--- src/rtl/video_timing_pkg.sv ---
// Shared 720p raster constants and count types for the video path.
// Downstream blocks import these constants so that they all agree on the raster geometry.
// Contents: H_ACTIVE..V_BP, H_TOTAL, V_TOTAL, count widths, and typedefs for the count buses.
package video_timing_pkg;

  localparam int unsigned H_ACTIVE = 1280;
  localparam int unsigned H_FP     = 110;
  localparam int unsigned H_SYNC   = 40;
  localparam int unsigned H_BP     = 220;
  localparam int unsigned H_TOTAL  = H_ACTIVE + H_FP + H_SYNC + H_BP;

  localparam int unsigned V_ACTIVE = 720;
  localparam int unsigned V_FP     = 5;
  localparam int unsigned V_SYNC   = 5;
  localparam int unsigned V_BP     = 20;
  localparam int unsigned V_TOTAL  = V_ACTIVE + V_FP + V_SYNC + V_BP;

  localparam int unsigned H_COUNT_W     = 11;
  localparam int unsigned V_COUNT_W     = 10;
  localparam int unsigned FRAME_COUNT_W = 6;

  typedef logic [H_COUNT_W-1:0]     h_count_t;
  typedef logic [V_COUNT_W-1:0]     v_count_t;
  typedef logic [FRAME_COUNT_W-1:0] frame_count_t;

endpackage

--- src/rtl/video_timing_gen_if.sv ---
// Raster timing bus between the timing generator and its consumers.
// Controls: en (pixel advance), resync (restart raster at (0,0)).
// Timing: h_count, v_count, active_draw, hsync, vsync, new_frame, frame_count.
// master = timing generator side, slave = consumer/controller side.
interface video_timing_gen_if;
  import video_timing_pkg::*;

  logic         en;
  logic         resync;
  h_count_t     h_count;
  v_count_t     v_count;
  logic         active_draw;
  logic         hsync;
  logic         vsync;
  logic         new_frame;
  frame_count_t frame_count;

  modport master (
    input  en, resync,
    output h_count, v_count, active_draw, hsync, vsync, new_frame, frame_count
  );

  modport slave (
    output en, resync,
    input  h_count, v_count, active_draw, hsync, vsync, new_frame, frame_count
  );

endinterface

--- src/rtl/wrap_counter.sv ---
// Modulo-(MAX+1) counter with synchronous clear.
// Ports: clk, rst_n (async active-low), inc (advance), clr (force to 0, beats inc),
//        count (registered value), count_next (value loaded on the next edge),
//        wrap (count is at its terminal value MAX).
// Resets to MAX so that the first increment after reset lands on 0.
module wrap_counter #(
  parameter int unsigned WIDTH = 11,
  parameter int unsigned MAX   = 1649
) (
  input  logic             clk,
  input  logic             rst_n,
  input  logic             inc,
  input  logic             clr,
  output logic [WIDTH-1:0] count,
  output logic [WIDTH-1:0] count_next,
  output logic             wrap
);

  logic [WIDTH-1:0] count_q;

  // Compare-to-terminal wrap; never relies on natural overflow.
  assign wrap = (count_q == WIDTH'(MAX));

  always_comb begin
    count_next = count_q;
    if (clr) begin
      count_next = '0;
    end else if (inc) begin
      count_next = wrap ? '0 : count_q + WIDTH'(1);
    end
  end

  always_ff @(posedge clk or negedge rst_n) begin
    if (!rst_n) begin
      count_q <= WIDTH'(MAX);
    end else begin
      count_q <= count_next;
    end
  end

  assign count = count_q;

endmodule

--- src/rtl/video_timing_gen.sv ---
// Free-running raster timing source (720p by default).
// Ports: clk (pixel clock), rst_n (async active-low reset), vif (video_timing_gen_if.master):
//   en/resync in; h_count, v_count, active_draw, hsync, vsync, new_frame, frame_count out.
// Flags are decoded from the next-state counts and registered, so they line up with the
// registered coordinates on the same cycle.
// Build option: define VIDEO_TIMING_FRAME_COUNT_EN for a live 6-bit frame counter; otherwise
// frame_count is tied to zero and no counter is built.
module video_timing_gen #(
  parameter int unsigned H_ACTIVE = video_timing_pkg::H_ACTIVE,
  parameter int unsigned H_FP     = video_timing_pkg::H_FP,
  parameter int unsigned H_SYNC   = video_timing_pkg::H_SYNC,
  parameter int unsigned H_BP     = video_timing_pkg::H_BP,
  parameter int unsigned V_ACTIVE = video_timing_pkg::V_ACTIVE,
  parameter int unsigned V_FP     = video_timing_pkg::V_FP,
  parameter int unsigned V_SYNC   = video_timing_pkg::V_SYNC,
  parameter int unsigned V_BP     = video_timing_pkg::V_BP
) (
  input logic                clk,
  input logic                rst_n,
  video_timing_gen_if.master vif
);
  import video_timing_pkg::*;

  localparam int unsigned HTot     = H_ACTIVE + H_FP + H_SYNC + H_BP;
  localparam int unsigned VTot     = V_ACTIVE + V_FP + V_SYNC + V_BP;
  localparam int unsigned HSyncBeg = H_ACTIVE + H_FP;
  localparam int unsigned HSyncEnd = H_ACTIVE + H_FP + H_SYNC;
  localparam int unsigned VSyncBeg = V_ACTIVE + V_FP;
  localparam int unsigned VSyncEnd = V_ACTIVE + V_FP + V_SYNC;

  h_count_t h_count, h_next;
  v_count_t v_count, v_next;
  logic     h_wrap, v_wrap;
  logic     v_inc;

  logic active_d, active_q;
  logic hsync_d, hsync_q;
  logic vsync_d, vsync_q;
  logic new_frame_d, new_frame_q;

  assign v_inc = h_wrap & vif.en;

  wrap_counter #(
    .WIDTH (H_COUNT_W),
    .MAX   (HTot - 1)
  ) u_h_cnt (
    .clk        (clk),
    .rst_n      (rst_n),
    .inc        (vif.en),
    .clr        (vif.resync),
    .count      (h_count),
    .count_next (h_next),
    .wrap       (h_wrap)
  );

  wrap_counter #(
    .WIDTH (V_COUNT_W),
    .MAX   (VTot - 1)
  ) u_v_cnt (
    .clk        (clk),
    .rst_n      (rst_n),
    .inc        (v_inc),
    .clr        (vif.resync),
    .count      (v_count),
    .count_next (v_next),
    .wrap       (v_wrap)
  );

  always_comb begin
    active_d    = (h_next < H_COUNT_W'(H_ACTIVE)) && (v_next < V_COUNT_W'(V_ACTIVE));
    hsync_d     = (h_next >= H_COUNT_W'(HSyncBeg)) && (h_next < H_COUNT_W'(HSyncEnd));
    vsync_d     = (v_next >= V_COUNT_W'(VSyncBeg)) && (v_next < V_COUNT_W'(VSyncEnd));
    // resync and the end-of-frame wrap both load (0,0); either is a single frame start.
    new_frame_d = vif.resync | (vif.en & h_wrap & v_wrap);
  end

  always_ff @(posedge clk or negedge rst_n) begin
    if (!rst_n) begin
      active_q    <= 1'b0;
      hsync_q     <= 1'b0;
      vsync_q     <= 1'b0;
      new_frame_q <= 1'b0;
    end else begin
      active_q    <= active_d;
      hsync_q     <= hsync_d;
      vsync_q     <= vsync_d;
      new_frame_q <= new_frame_d;
    end
  end

`ifdef VIDEO_TIMING_FRAME_COUNT_EN
  frame_count_t frame_q;

  always_ff @(posedge clk or negedge rst_n) begin
    if (!rst_n) begin
      frame_q <= '0;
    end else if (new_frame_d) begin
      frame_q <= frame_q + FRAME_COUNT_W'(1);
    end
  end

  assign vif.frame_count = frame_q;
`else
  assign vif.frame_count = '0;
`endif

  assign vif.h_count     = h_count;
  assign vif.v_count     = v_count;
  assign vif.active_draw = active_q;
  assign vif.hsync       = hsync_q;
  assign vif.vsync       = vsync_q;
  assign vif.new_frame   = new_frame_q;

endmodule

--- src/flat_wrapper.sv ---
// flat-port wrapper written by rule: the top's interface ports become plain ports
module video_timing_gen_flat import video_timing_pkg::*;
#(
  parameter int unsigned H_ACTIVE = video_timing_pkg::H_ACTIVE,
  parameter int unsigned H_FP     = video_timing_pkg::H_FP,
  parameter int unsigned H_SYNC   = video_timing_pkg::H_SYNC,
  parameter int unsigned H_BP     = video_timing_pkg::H_BP,
  parameter int unsigned V_ACTIVE = video_timing_pkg::V_ACTIVE,
  parameter int unsigned V_FP     = video_timing_pkg::V_FP,
  parameter int unsigned V_SYNC   = video_timing_pkg::V_SYNC,
  parameter int unsigned V_BP     = video_timing_pkg::V_BP
)
  (clk, rst_n, vif_en, vif_resync, vif_h_count, vif_v_count, vif_active_draw, vif_hsync, vif_vsync, vif_new_frame, vif_frame_count);
  video_timing_gen_if vif_i ();
  input logic clk;
  input logic rst_n;
  input wire logic [$bits(vif_i.en)-1:0] vif_en;
  input wire logic [$bits(vif_i.resync)-1:0] vif_resync;
  output wire logic [$bits(vif_i.h_count)-1:0] vif_h_count;
  output wire logic [$bits(vif_i.v_count)-1:0] vif_v_count;
  output wire logic [$bits(vif_i.active_draw)-1:0] vif_active_draw;
  output wire logic [$bits(vif_i.hsync)-1:0] vif_hsync;
  output wire logic [$bits(vif_i.vsync)-1:0] vif_vsync;
  output wire logic [$bits(vif_i.new_frame)-1:0] vif_new_frame;
  output wire logic [$bits(vif_i.frame_count)-1:0] vif_frame_count;
  assign vif_i.en = vif_en;
  assign vif_i.resync = vif_resync;
  assign vif_h_count = vif_i.h_count;
  assign vif_v_count = vif_i.v_count;
  assign vif_active_draw = vif_i.active_draw;
  assign vif_hsync = vif_i.hsync;
  assign vif_vsync = vif_i.vsync;
  assign vif_new_frame = vif_i.new_frame;
  assign vif_frame_count = vif_i.frame_count;
  video_timing_gen #(.H_ACTIVE(H_ACTIVE), .H_FP(H_FP), .H_SYNC(H_SYNC), .H_BP(H_BP), .V_ACTIVE(V_ACTIVE), .V_FP(V_FP), .V_SYNC(V_SYNC), .V_BP(V_BP)) u_core (.clk(clk), .rst_n(rst_n), .vif(vif_i));
endmodule
--- config.mk ---
export PLATFORM = asap7
export DESIGN_NAME = video_timing_gen_flat
export DESIGN_NICKNAME = d
export VERILOG_FILES = /design/src/rtl/video_timing_pkg.sv /design/src/rtl/video_timing_gen_if.sv /design/src/rtl/wrap_counter.sv /design/src/rtl/video_timing_gen.sv /design/src/flat_wrapper.sv
export SDC_FILE = /design/constraint.sdc
export NUM_CORES = 1
export LEC_CHECK = 0
export BUFFER_PORTS_ARGS = -buffer_cell BUFx2_ASAP7_75t_R
export CAP_MARGIN = 20
export CORE_MARGIN = 2.5
export CORE_UTILIZATION = 60
export CORNER = TC
export DETAILED_ROUTE_END_ITERATION = 10
export GPL_ROUTABILITY_DRIVEN = 0
export PLACE_DENSITY = 0.95
export SLEW_MARGIN = 30
export SYNTH_ARGS = -nofsm -noshare
export SYNTH_HDL_FRONTEND = slang
export SYNTH_SLANG_ARGS = --single-unit
--- constraint.sdc ---
# times in ps, capacitances in fF
create_clock -name clk -period 820 [get_ports clk]
set_input_delay 82 -clock clk [delete_from_list [all_inputs] [get_ports clk]]
set_output_delay 82 -clock clk [all_outputs]
set_load 2 [all_outputs]
# Yosys cells after proc, flatten, opt, wreduce, memory -nomap -nowiden
# Index checks and enable logic that the tools add are counted.
word_totals:
  register_bits: 25
  input_bits: 4
  output_inout_bits: 31
  word_cells: 28
classes:
  add_sub_neg: 2
  order_cmp: 6
  n_eq_ne: 2
  muxes: 6
  bitwise_logic: 3
  n_reduce_logical: 3
op_table:
  columns: ["cell", "count"]
  rows:
  - ["$mux 11", 3]
  - ["$mux 10", 3]
  - ["$lt 11x11->1 const B", 2]
  - ["$lt 10x10->1 const B", 2]
  - ["$add 11x1->11 const B", 1]
  - ["$eq 11x11->1 const B", 1]
  - ["$ge 11x11->1 const B", 1]
  - ["$add 10x1->10 const B", 1]
  - ["$eq 10x10->1 const B", 1]
  - ["$ge 10x10->1 const B", 1]
  - ["$logic_and 1x1->1", 3]
  - ["$and 1x1->1", 2]
  - ["$or 1x1->1", 1]

# Depth between registers and ports, before layout
# Gate-level depths: netlist of run 1.
logic_depth:
  depth_word: 6
  mapped_depth: 9
  ltp_nobuf: 9

# By module
# A second synthesis of run 1 with hierarchy kept.
hier_totals:
  hier_cells: 164
  area_unflattened_um2: 22.001
modules_own_cells:
  columns: ["mod", "instances", "cells_each", "area_per_inst_um2", "seq_area_each_um2"]
  rows:
  - ["wrap_counter at u_core.u_h_cnt", 1, 66, 9.375, 4.170]
  - ["wrap_counter at u_core.u_v_cnt", 1, 59, 8.340, 3.791]
  - ["video_timing_gen", 1, 39, 4.287, 1.516]

# Worst setup path before layout of run 1
# OpenSTA, ideal clock, no wires.
synth_timing:
  path_kind: "register to register"
  start: "register u_core.u_h_cnt.count_q[3] (netlist: u_core.u_h_cnt.count[3])"
  end: "register u_core.active_q (netlist: u_core.vif.active_draw)"
  setup_time_ps: 26.8
  arrival_time_ps: 303.6
  required_time_ps: 793.2
  path_slack_ps: 489.7
  stages_incl_launch_ff: 8
  path_buffers: 0
  period_less_slack_ps: 330.3
  path_cell_list: "DFFASRHQNx1 OR3x1 OR5x1 OR3x1 OR2x2 XNOR2x1 AO32x1 AOI211x1"
synth_via:
  elab_chain_cells: 6
  word_cells_on_any_way: 11
  cone_classes: "add/sub (1); order compare (2); eq/ne (1); mux (5); bitwise (1); reduce/logical (1)"
synth_lines:
  columns: ["item", "line", "source"]
  rows:
  - ["from (decl)", "wrap_counter.sv:19", "logic [WIDTH-1:0] count_q;"]
  - ["from (signal assigned)", "wrap_counter.sv:35", "count_q <= WIDTH'(MAX);"]
  - ["from (signal assigned)", "wrap_counter.sv:37", "count_q <= count_next;"]
  - ["$add 11x1->11 / $eq 11x11->1 (equally long branches)", "wrap_counter.sv:29, wrap_counter.sv:22", null]
  - ["$mux 11 / $and 1x1->1 (equally long branches)", "wrap_counter.sv:29, video_timing_gen.sv:41", null]
  - ["$mux 11 / $mux 10 (equally long branches)", "wrap_counter.sv:28", "end else if (inc) begin"]
  - ["$mux 11 / $mux 10 (equally long branches)", "wrap_counter.sv:26", "if (clr) begin"]
  - ["$lt 11x11->1 / $lt 10x10->1 (equally long branches)", "video_timing_gen.sv:70", "active_d = (h_next < H_COUNT_W'(H_ACTIVE)) && (v_next < V_COUNT_W'(V_ACTIVE));"]
  - ["$logic_and 1x1->1 (*)", "video_timing_gen.sv:70", null]
  - ["net u_core.active_d", "video_timing_gen.sv:36", "logic active_d, active_q;"]
  - ["to (signal assigned)", "video_timing_gen.sv:84", "active_q <= active_d;"]
  - ["to (decl)", "video_timing_gen.sv:36", null]
# The timed path passes the listed nets; every way through them passes the cells marked *.

# Worst setup path after layout of run 1
layout_timing:
  start: "register u_core.u_h_cnt.count_q[4] (netlist: u_core.u_h_cnt.count[4])"
  end: "register u_core.active_q (netlist: u_core.vif.active_draw)"
# Same word-level chain as after synthesis.

==> results.json, run 1 <==
{
  "cp-end-kind": "flop",
  "htreeDepth": 1,
  "die_w_um": 11.2,
  "drc": 0,
  "period_needed_ps": 352,
  "drtIter0Drc": 20,
  "startpoint_type": "flop",
  "drive_above_1_share_pct": 32.3,
  "cts_hold_buf": 0,
  "fin_skew_ps": 4.34,
  "r2r_start": "u_core.u_h_cnt.count[4]$_DFF_PN1_",
  "fillers": 206,
  "initial_utilization_pct": 63.2,
  "grt_pass1_vias": 1501,
  "min_period_over_period_pct": 42.9,
  "netlist_area_sq_um": 22.9,
  "synthFlopType": "DFFASRHQNx1",
  "finalSetupTns_ps": 0,
  "grt_use_total_pct": 4.41,
  "nets": 228,
  "placed_cell_area_sq_um": 26.8,
  "hpwl_um": 376,
  "clk_pin_slew_worst_paths_ps": 41,
  "cts_tree": "built",
  "fp.coreArea_sq_um": 36.2,
  "cts_buffer_depth": 2,
  "dr.pass1.iters": 3,
  "p_total_uw": 42.4,
  "viasPerCell": 6.26,
  "cts_setup_buffers": 0,
  "fmax_mhz": 2840,
  "crit_arrival_ps": 383,
  "die_y_um": 11.2,
  "final_area_sq_um": 27.1,
  "ys_seq_area_share_pct": 41.3,
  "cts.repair.resized": 0,
  "ys_ff_latch": 25,
  "ys_warn_count": 1,
  "yosysTopAreaCell": "DFFASRHQNx1",
  "async_flop_share_pct": 100,
  "numPortBuffers": 28,
  "drv_slew": 0,
  "finalSetupViolCount": 0,
  "insertion_delay_ps": 50,
  "slew_headroom_pct": 59.8,
  "rsz0062_at_grt": "false",
  "io_pins": 35,
  "wl_per_cell_um": 1.67,
  "cp.required_ps": 851,
  "critical_path_class": "reg2reg",
  "p_leak_nw": 20.4,
  "area_growth_pct": 18.4,
  "status": "completed",
  "root_buffer": "BUFx2",
  "netlist_top_cells_area": "DFFASRHQNx1 (41%), XNOR2x2 (5.6%), INVx1 (5.2%)",
  "power_density_nw_per_um2": 1560,
  "num_vias": 1671,
  "finalWirelength_um": 447,
  "hold_viol": 0,
  "ir_drop_v": 0.000658,
  "ys_types": 35,
  "hold_ws_ps": 44.2,
  "synthCells": 171,
  "setup_ws_ps": 468,
  "max-cap-violations": 0,
  "ff2ff_path_depth": 7,
  "synth_top_area_share_pct": 41.3,
  "hp-class": "in2async",
  "overflow": 0,
  "dieArea_sq_um": 125,
  "tightest_slew_ps": 129,
  "cts_inserted_buffers": 3,
  "grt_pass1_wl_um": 725,
  "clkSinkCount": 25,
  "diodes": 0,
  "place_ws_ps": 456,
  "ant_nets": 0,
  "syn_avg_cell_area_sq_um": 0.134,
  "rows": 22,
  "path_max_fanout": 6,
  "critPathLaunch": "u_core.u_h_cnt.count[4]$_DFF_PN1_",
  "grt_max_degree": 26
}
worst max-delay path: stages, from the launching register on:
cell and delay, ps:
DFFASRHQNx1 85, OR3x1 37, OR5x1 59, OR3x1 41
OR2x2 33, XNOR2x1 24, AO32x1 36, AOI211x1 17
kinds of logic after synthesis:
group / synth area share (%)
XOR/XNOR: 6.36
flip-flops: 41.3
other: 0.382
AND/OR/NAND/NOR: 30.7
buffers and inverters: 9.92
AO/OA/AOI/OAI: 11.3
through the flow:
stage / cells / utilization [%]
after floorplan: 200 / -
final: 267 / 74.9
after CTS: 267 / 74.9
after detailed placement: 263 / 74.1
after global placement: 263 / 74.1
after global routing: 267 / 74.9
synth_stat cells (2+ instances only):
cell type,count
OAI21x1,4
XNOR2x2,8
AOI21x1,3
AOI221x1,2
INVx2,2
INVx1,27
AO21x1,4
OR4x1,6
BUFx2,8
OR2x2,6
NOR2x1,5
AND2x2,10
OR4x2,2
AND4x1,5
DFFASRHQNx1,25
OR5x1,4
INVx3,3
OA211x2,3
AND3x1,10
OR3x1,12
NAND2x1,8
final cells by class:
cell class / count / area, sq um / area share, %
clock buffers: 4 / 0.292 / 1.07
inverters: 33 / 1.60 / 5.91
multi-input cells: 102 / 11.1 / 40.8
flip-flops and latches: 25 / 9.48 / 34.9
well taps: 44 / 1.28 / 4.73
tie cells: 31 / 1.36 / 5.00
repair buffers: 28 / 2.04 / 7.52
where the power goes:
group	switching [mW]	internal, mW
Combinational	0.00398	0.00163
Clock	0.0105	0.00500
Sequential	0.000516	0.0207
Total	0.0150	0.0274
path summary, 6_finish.rpt:
check                                               endpoint  slack, ps
min in group clk           u_core.u_v_cnt.count[0]$_DFF_PN1_         46
max                         u_core.vif.active_draw$_DFF_PN0_        468
min                        u_core.u_h_cnt.count[8]$_DFF_PN0_         44
max reg2reg                 u_core.vif.active_draw$_DFF_PN0_        468
max in group asynchronous  u_core.u_v_cnt.count[2]$_DFF_PN1_        710
min reg2reg                u_core.u_h_cnt.count[8]$_DFF_PN0_         80
layout by cell type (no fill, tap or decap), drive strengths merged, types with 5 or more instances in the layout:
| cell | n |
|---|---|
| OR3 | 13 |
| NAND2 | 8 |
| INV | 33 |
| AND3 | 11 |
| TIELO | 6 |
| OR4 | 8 |
| XNOR2 | 9 |
| BUF | 32 |
| OR2 | 6 |
| DFFASRHQN | 25 |
| NOR2 | 6 |
| AND2 | 10 |
| AND4 | 5 |
| TIEHI | 25 |
flip-flops by register name (all words and copies together) (netlist names):
| signal | flops |
|---|---|
| u_core.u_h_cnt.count | 11 |
| u_core.u_v_cnt.count | 10 |
| u_core.vif.active_draw | 1 |
| u_core.vif.hsync | 1 |
| u_core.vif.new_frame | 1 |
| u_core.vif.vsync | 1 |
per-layer routing:
metal,global-route usage (%),vias to the layer above,routed length [um]
M7,0,-,0
M6,0,0,0
M5,1.88,0,25
M4,1.20,24,44
M3,8.96,114,225
M2,9.30,896,153
M1,-,637,-
No activity file was read; power rests on OpenSTA's default activity.
==> run 2: changes to the inputs <==
--- a/config.mk
+++ b/config.mk
@@ -8,11 +8,11 @@
 export BUFFER_PORTS_ARGS = -buffer_cell BUFx2_ASAP7_75t_R
 export CAP_MARGIN = 20
 export CORE_MARGIN = 2.5
-export CORE_UTILIZATION = 60
+export CORE_UTILIZATION = 50
 export CORNER = TC
 export DETAILED_ROUTE_END_ITERATION = 10
 export GPL_ROUTABILITY_DRIVEN = 0
-export PLACE_DENSITY = 0.95
+export PLACE_DENSITY = 0.85
 export SLEW_MARGIN = 30
 export SYNTH_ARGS = -nofsm -noshare
 export SYNTH_HDL_FRONTEND = slang
==> constraint.sdc (replaced) <==
# times in ps, capacitances in fF
create_clock -name clk -period 300 [get_ports clk]
set_input_delay 30 -clock clk [delete_from_list [all_inputs] [get_ports clk]]
set_output_delay 30 -clock clk [all_outputs]
set_load 2 [all_outputs]
==> run 2 against run 1 <==
The flow now finishes with violations (negative setup slack). Power rose to 2.9 times the previous value. Non-clock buffer count rose by 54. Combinational power rose to 3.5 times the previous value. Critical path type unchanged. Critical endpoint is now u_core.vif.vsync$_DFF_PN0_. Largest cell class unchanged. Largest power group unchanged.
==> results.json, run 2 (same netlist as run 1, synthesis figures left out) <==
{
  "status": "finished with violations",
  "violations": "negative setup slack",
  "startpoint_type": "flop",
  "final_common_cell": "BUFx3",
  "fin_skew_ps": 5.86,
  "drtIter0Drc": 48,
  "nets": 282,
  "clk_pin_slew_worst_paths_ps": 44,
  "cts_tree": "built",
  "io_pins": 35,
  "grt_use_total_pct": 4.67,
  "area_growth_pct": 39.8,
  "clkSinkCount": 25,
  "finalWirelength_um": 543,
  "place_ws_ps": -21.9,
  "grt_max_degree": 26,
  "cts_buffer_depth": 2,
  "hold_ws_ps": 5.66,
  "num_vias": 1960,
  "grt_pass1_wl_um": 845,
  "power_density_nw_per_um2": 3770,
  "rows": 24,
  "hp-class": "in2async",
  "root_buffer": "BUFx2",
  "regArea_sq_um": 9.48,
  "cp.required_ps": 335,
  "fillers": 226,
  "drv_slew": 0,
  "hpwl_um": 432,
  "drive_above_1_share_pct": 46.2,
  "die_y_um": 11.8,
  "viasPerCell": 6.03,
  "insertion_delay_ps": 51,
  "min_period_over_period_pct": 108,
  "ff2ff_path_depth": 7,
  "r2r_start": "u_core.u_h_cnt.count[3]$_DFF_PN0_",
  "drc": 0,
  "placed_cell_area_sq_um": 31.0,
  "multi_input_comb_area_sq_um": 11.1,
  "p_leak_nw": 30.8,
  "overflow": 0,
  "fp.coreArea_sq_um": 43.4,
  "hold_viol": 0,
  "crit_arrival_ps": 359,
  "dr.pass1.iters": 2,
  "critical_path_class": "reg2reg",
  "path_max_fanout": 6,
  "finalSetupViolCount": 5,
  "cts_inserted_buffers": 3,
  "rsz0062_at_grt": "true",
  "final_cell_mix": "BUFx3 (51), BUFx2 (34), INVx1 (26)",
  "htreeDepth": 1,
  "final_area_sq_um": 32.0,
  "dieArea_sq_um": 139,
  "ant_nets": 0,
  "fin_util_pct": 73.8,
  "tightest_slew_ps": 127,
  "largest_register_ffs": 11,
  "timing.rr.end": "u_core.vif.vsync$_DFF_PN0_",
  "ir_drop_v": 0.00154,
  "initial_utilization_pct": 52.8,
  "setup_ws_ps": -23.8,
  "cp-end-kind": "flop",
  "wl_per_cell_um": 1.67,
  "max-cap-violations": 0,
  "r2r_setup_slack_ps": -24,
  "diodes": 0,
  "fmax_mhz": 3090,
  "grt_pass1_vias": 1795,
  "numPortBuffers": 28,
  "period_needed_ps": 324,
  "die_w_um": 11.8,
  "slew_headroom_pct": 60.2
}
==> run 2: changes by cell type in the layout (fill, tap and decap cells not counted), sizes merged <==
cell and change:
BUF +54
==> run 2: worst max-delay path: stages, from the launching register on <==
cell	delay, ps
DFFASRHQNx1	78
INVx3	14
OR4x2	59
OR5x1	46
XNOR2x2	30
NAND2x1	13
AND5x1	39
OA211x2	27
==> run 2: per-stage QoR <==
step	power, mW	cells	setup TNS, ps
6_report	0.121	325	-72.3
5_1_grt	0.125	325	-100
4_1_cts	0.120	324	-67.6
3_5_place_dp	0.0786	312	-57.5
3_3_place_gp	0.0784	312	-46.1
2_1_floorplan	0.0721	200	-48.8
==> run 2: timing repair <==
| item | in CTS | in global routing |
|---|---|---|
| setup buffers | 6 | 2 |
| resized for setup | 1 | 1 |
| setup endpoints to repair | 6 | 7 |
| hold endpoints to repair | 13 | 0 |
| pin swaps | 13 | 7 |
| hold buffers | 2 | 0 |
==> run 2: area by class of cell <==
type,instances,area share (%)
Inverter,33,5.05
Tap cell,48,4.37
Sequential cell,25,29.6
Tie cell,31,4.23
Clock buffer,4,0.910
Multi-Input combinational cell,102,34.6
Timing Repair Buffer,82,21.2
==> run 2: worst max path at each step <==
stage,start,end,slack [ps],depth (start not counted)
after detailed placement,u_core.u_h_cnt.count[9]$_DFF_PN1_,u_core.vif.vsync$_DFF_PN0_,-22,7
after global routing,u_core.u_h_cnt.count[3]$_DFF_PN0_,u_core.vif.vsync$_DFF_PN0_,-28,7
after floorplan,u_core.u_h_cnt.count[3]$_DFF_PN0_,u_core.vif.vsync$_DFF_PN0_,-22,8
after global placement,u_core.u_h_cnt.count[9]$_DFF_PN1_,u_core.vif.vsync$_DFF_PN0_,-16,7
final,u_core.u_h_cnt.count[3]$_DFF_PN0_,u_core.vif.vsync$_DFF_PN0_,-24,7
after CTS,u_core.u_h_cnt.count[3]$_DFF_PN0_,u_core.vif.vsync$_DFF_PN0_,-22,7
==> run 2: layer usage <==
layer / wire, um / vias up / track usage (%)
M7: 0 / - / 0
M6: 0 / 0 / 0
M5: 18 / 0 / 1.46
M4: 77 / 20 / 1.92
M3: 264 / 144 / 9.55
M2: 183 / 1051 / 9.72
M1: - / 745 / -
==> run 2: report_power, final <==
part | leakage (nW) | switching, mW | internal (mW) | total, mW
registers | 3.64 | 0.000657 | 0.0567 | 0.0573
clock network | 0.273 | 0.0300 | 0.0137 | 0.0437
logic | 26.9 | 0.0125 | 0.00716 | 0.0197
total | 30.8 | 0.0432 | 0.0775 | 0.121
==> run 3: changes to the inputs <==
--- a/config.mk
+++ b/config.mk
@@ -5,14 +5,15 @@
 export SDC_FILE = /design/constraint.sdc
 export NUM_CORES = 1
 export LEC_CHECK = 0
+export ABC_AREA = 1
 export BUFFER_PORTS_ARGS = -buffer_cell BUFx2_ASAP7_75t_R
 export CAP_MARGIN = 20
 export CORE_MARGIN = 2.5
-export CORE_UTILIZATION = 50
+export CORE_UTILIZATION = 53
 export CORNER = TC
 export DETAILED_ROUTE_END_ITERATION = 10
 export GPL_ROUTABILITY_DRIVEN = 0
-export PLACE_DENSITY = 0.85
+export PLACE_DENSITY = 0.87
 export SLEW_MARGIN = 30
 export SYNTH_ARGS = -nofsm -noshare
 export SYNTH_HDL_FRONTEND = slang
==> run 3 against run 2 <==
The run still ends with negative setup slack unresolved. Maximum frequency up 5.9%. Synthesized cell count increased by 50%. Setup slack better by 18 ps. Register-to-register slack gained 18 ps. Via count increased by 22%. Non-clock buffer count shrank 5. Global-route usage increased by 0.60 points. Sequential power about the same. Critical path depth rose by 4. Clock power up 29%. Synthesized area rose by 41%.
==> results.json, run 3 <==
{
  "placed_cell_area_sq_um": 39.8,
  "final_cell_mix": "BUFx3 (42), INVx1 (35), NAND2x1 (35)",
  "root_buffer": "BUFx2",
  "drtIter0Drc": 34,
  "yosysTopAreaCell": "DFFASRHQNx1",
  "wl_per_cell_um": 1.69,
  "nets": 362,
  "die_w_um": 12.8,
  "timing.rr.end": "u_core.vif.vsync$_DFF_PN0_",
  "viasPerCell": 5.77,
  "syn_avg_cell_area_sq_um": 0.125,
  "drc": 0,
  "clk_pin_slew_worst_paths_ps": 47,
  "crit_chain": "NOR2x1, INVx1, NOR2x1, NAND3x2, BUFx3, NOR3x1, AOI21x1, OAI21x1, NOR2x1, NAND2x1, NOR2x2",
  "grt_use_total_pct": 5.27,
  "finalSetupViolCount": 2,
  "synthFlopType": "DFFASRHQNx1",
  "fin_skew_ps": 4.96,
  "rows": 28,
  "drv_slew": 0,
  "hold_viol": 0,
  "insertion_delay_ps": 52,
  "r2r_setup_slack_ps": -6,
  "tightest_slew_ps": 137,
  "ff2ff_path_depth": 11,
  "hpwl_um": 563,
  "io_pins": 35,
  "stdcell_count": 413,
  "htreeDepth": 1,
  "period_needed_ps": 306,
  "hp-class": "in2async",
  "overflow": 0,
  "grt_max_degree": 26,
  "final_area_sq_um": 41.6,
  "initial_utilization_pct": 55.2,
  "fp.coreArea_sq_um": 58.4,
  "dp.cells": 396,
  "cp-end-kind": "flop",
  "max-cap-violations": 0,
  "dr.pass1.iters": 3,
  "cp.required_ps": 343,
  "num_vias": 2383,
  "path_max_fanout": 8,
  "ant_nets": 0,
  "synth_top_area_share_pct": 29.4,
  "ir_drop_v": 0.00159,
  "crit_arrival_ps": 348,
  "critPathSlowestCell": "DFFASRHQNx1",
  "rsz0062_at_grt": "true",
  "area_growth_pct": 28.9,
  "critPathMaxStageDelay_ps": 76,
  "synth.most_common_cell": "NAND2x1",
  "grt_pass1_wl_um": 1130,
  "largest_register_ffs": 11,
  "status": "finished with violations",
  "startpoint_type": "flop",
  "numPortBuffers": 28,
  "clkSinkCount": 25,
  "finalWirelength_um": 696,
  "netlist_top_cells_area": "DFFASRHQNx1 (29%), NAND2x1 (10%), NOR2x1 (9.2%)",
  "p_total_uw": 142,
  "power_density_nw_per_um2": 3410,
  "async_flop_share_pct": 100,
  "slew_headroom_pct": 57.2,
  "r2r_start": "u_core.u_h_cnt.count[9]$_DFF_PN1_",
  "path_buf_inv": 2,
  "final_common_cell": "BUFx3",
  "setup_ws_ps": -5.89,
  "ys_ff_latch": 25,
  "die_y_um": 12.8,
  "synth_common_cells": "NAND2x1 (37), INVx1 (36), NOR2x1 (34)",
  "ys_warn_count": 1,
  "violations": "negative setup slack",
  "cts_tree": "built",
  "drive_above_1_share_pct": 39.5,
  "grt_pass1_vias": 2280,
  "ys_types": 32,
  "diodes": 0,
  "cts_buffer_depth": 2,
  "hold_ws_ps": 3.95,
  "fin_util_pct": 71.2,
  "dieArea_sq_um": 164,
  "place_ws_ps": -7.00,
  "p_leak_nw": 38.0,
  "crit_path_frequent_cell": "NOR2x1",
  "finalSetupTns_ps": -7.67,
  "cts_inserted_buffers": 3,
  "critical_path_class": "reg2reg",
  "min_period_over_period_pct": 102,
  "path_delay_family": "simple AND/OR/NAND/NOR gates",
  "synthCells": 257,
  "ys_seq_area_share_pct": 29.4,
  "fmax_mhz": 3270,
  "netlist_area_sq_um": 32.3
}
==> run 3: how the worst max path moves through the flow <==
stage                                       to  cells past startpoint                         startpoint  slack [ps]
finish              u_core.vif.vsync$_DFF_PN0_                     11  u_core.u_h_cnt.count[9]$_DFF_PN1_          -6
global route        u_core.vif.vsync$_DFF_PN0_                     11  u_core.u_h_cnt.count[3]$_DFF_PN0_         -16
CTS                 u_core.vif.vsync$_DFF_PN0_                     11  u_core.u_h_cnt.count[3]$_DFF_PN0_          -2
detailed placement  u_core.vif.vsync$_DFF_PN0_                      9  u_core.u_h_cnt.count[1]$_DFF_PN0_          -7
global placement    u_core.vif.vsync$_DFF_PN0_                      9  u_core.u_h_cnt.count[1]$_DFF_PN0_          -3
floorplan           u_core.vif.hsync$_DFF_PN0_                     10  u_core.u_h_cnt.count[1]$_DFF_PN0_          -6
==> run 3: area by class of cell <==
| class | instances | area, sq um |
|---|---|---|
| timing repair buffer | 77 | 6.66 |
| sequential | 25 | 9.48 |
| tap | 56 | 1.63 |
| tie | 31 | 1.36 |
| clock buffer | 4 | 0.423 |
| multi-input combinational | 173 | 19.7 |
| fill | 313 | 16.8 |
| inverter | 47 | 2.36 |
==> run 3: logic make-up (layout without fill, tap and decap cells) <==
logic type	after synthesis	in the layout	share of synthesized area, %
AO/OA/AOI/OAI	42	42	15.0
XOR/XNOR	7	7	3.48
AND/OR/NAND/NOR	124	124	41.9
flip-flops	25	25	29.4
buffers and inverters	57	128	9.95
other	2	31	0.271
==> run 3: where the power goes <==
group          switching (mW)  internal [mW]
logic                  0.0183        0.00982
registers            0.000794         0.0565
clock network          0.0321         0.0244
total                  0.0512         0.0907
==> run 3: repair_timing <==
item | 4_1_cts | 5_1_grt
endpoints found under the hold margin | 12 | 0
pin swaps | 13 | 5
resized for setup | 4 | 0
setup buffers | 9 | 3
setup endpoints to repair | 3 | 3
hold buffers | 1 | 0
==> run 3: per-layer routing <==
metal | wire length, um | global-route usage (%) | vias to the layer above
M1 | - | - | 947
M2 | 249 | 11.2 | 1280
M3 | 349 | 11.1 | 128
M4 | 69 | 1.38 | 28
M5 | 27 | 1.68 | 0
M6 | 0 | 0 | 0
M7 | 0 | 0 | -
==> run 3: worst register-to-register path, delay by kind of cell (launching register included) <==
kind                   cells  stage delay (ps)
buffers and inverters      2               46
AND/OR/NAND/NOR            7              140
AO/OA/AOI/OAI              2               34
flip-flops                 1               76
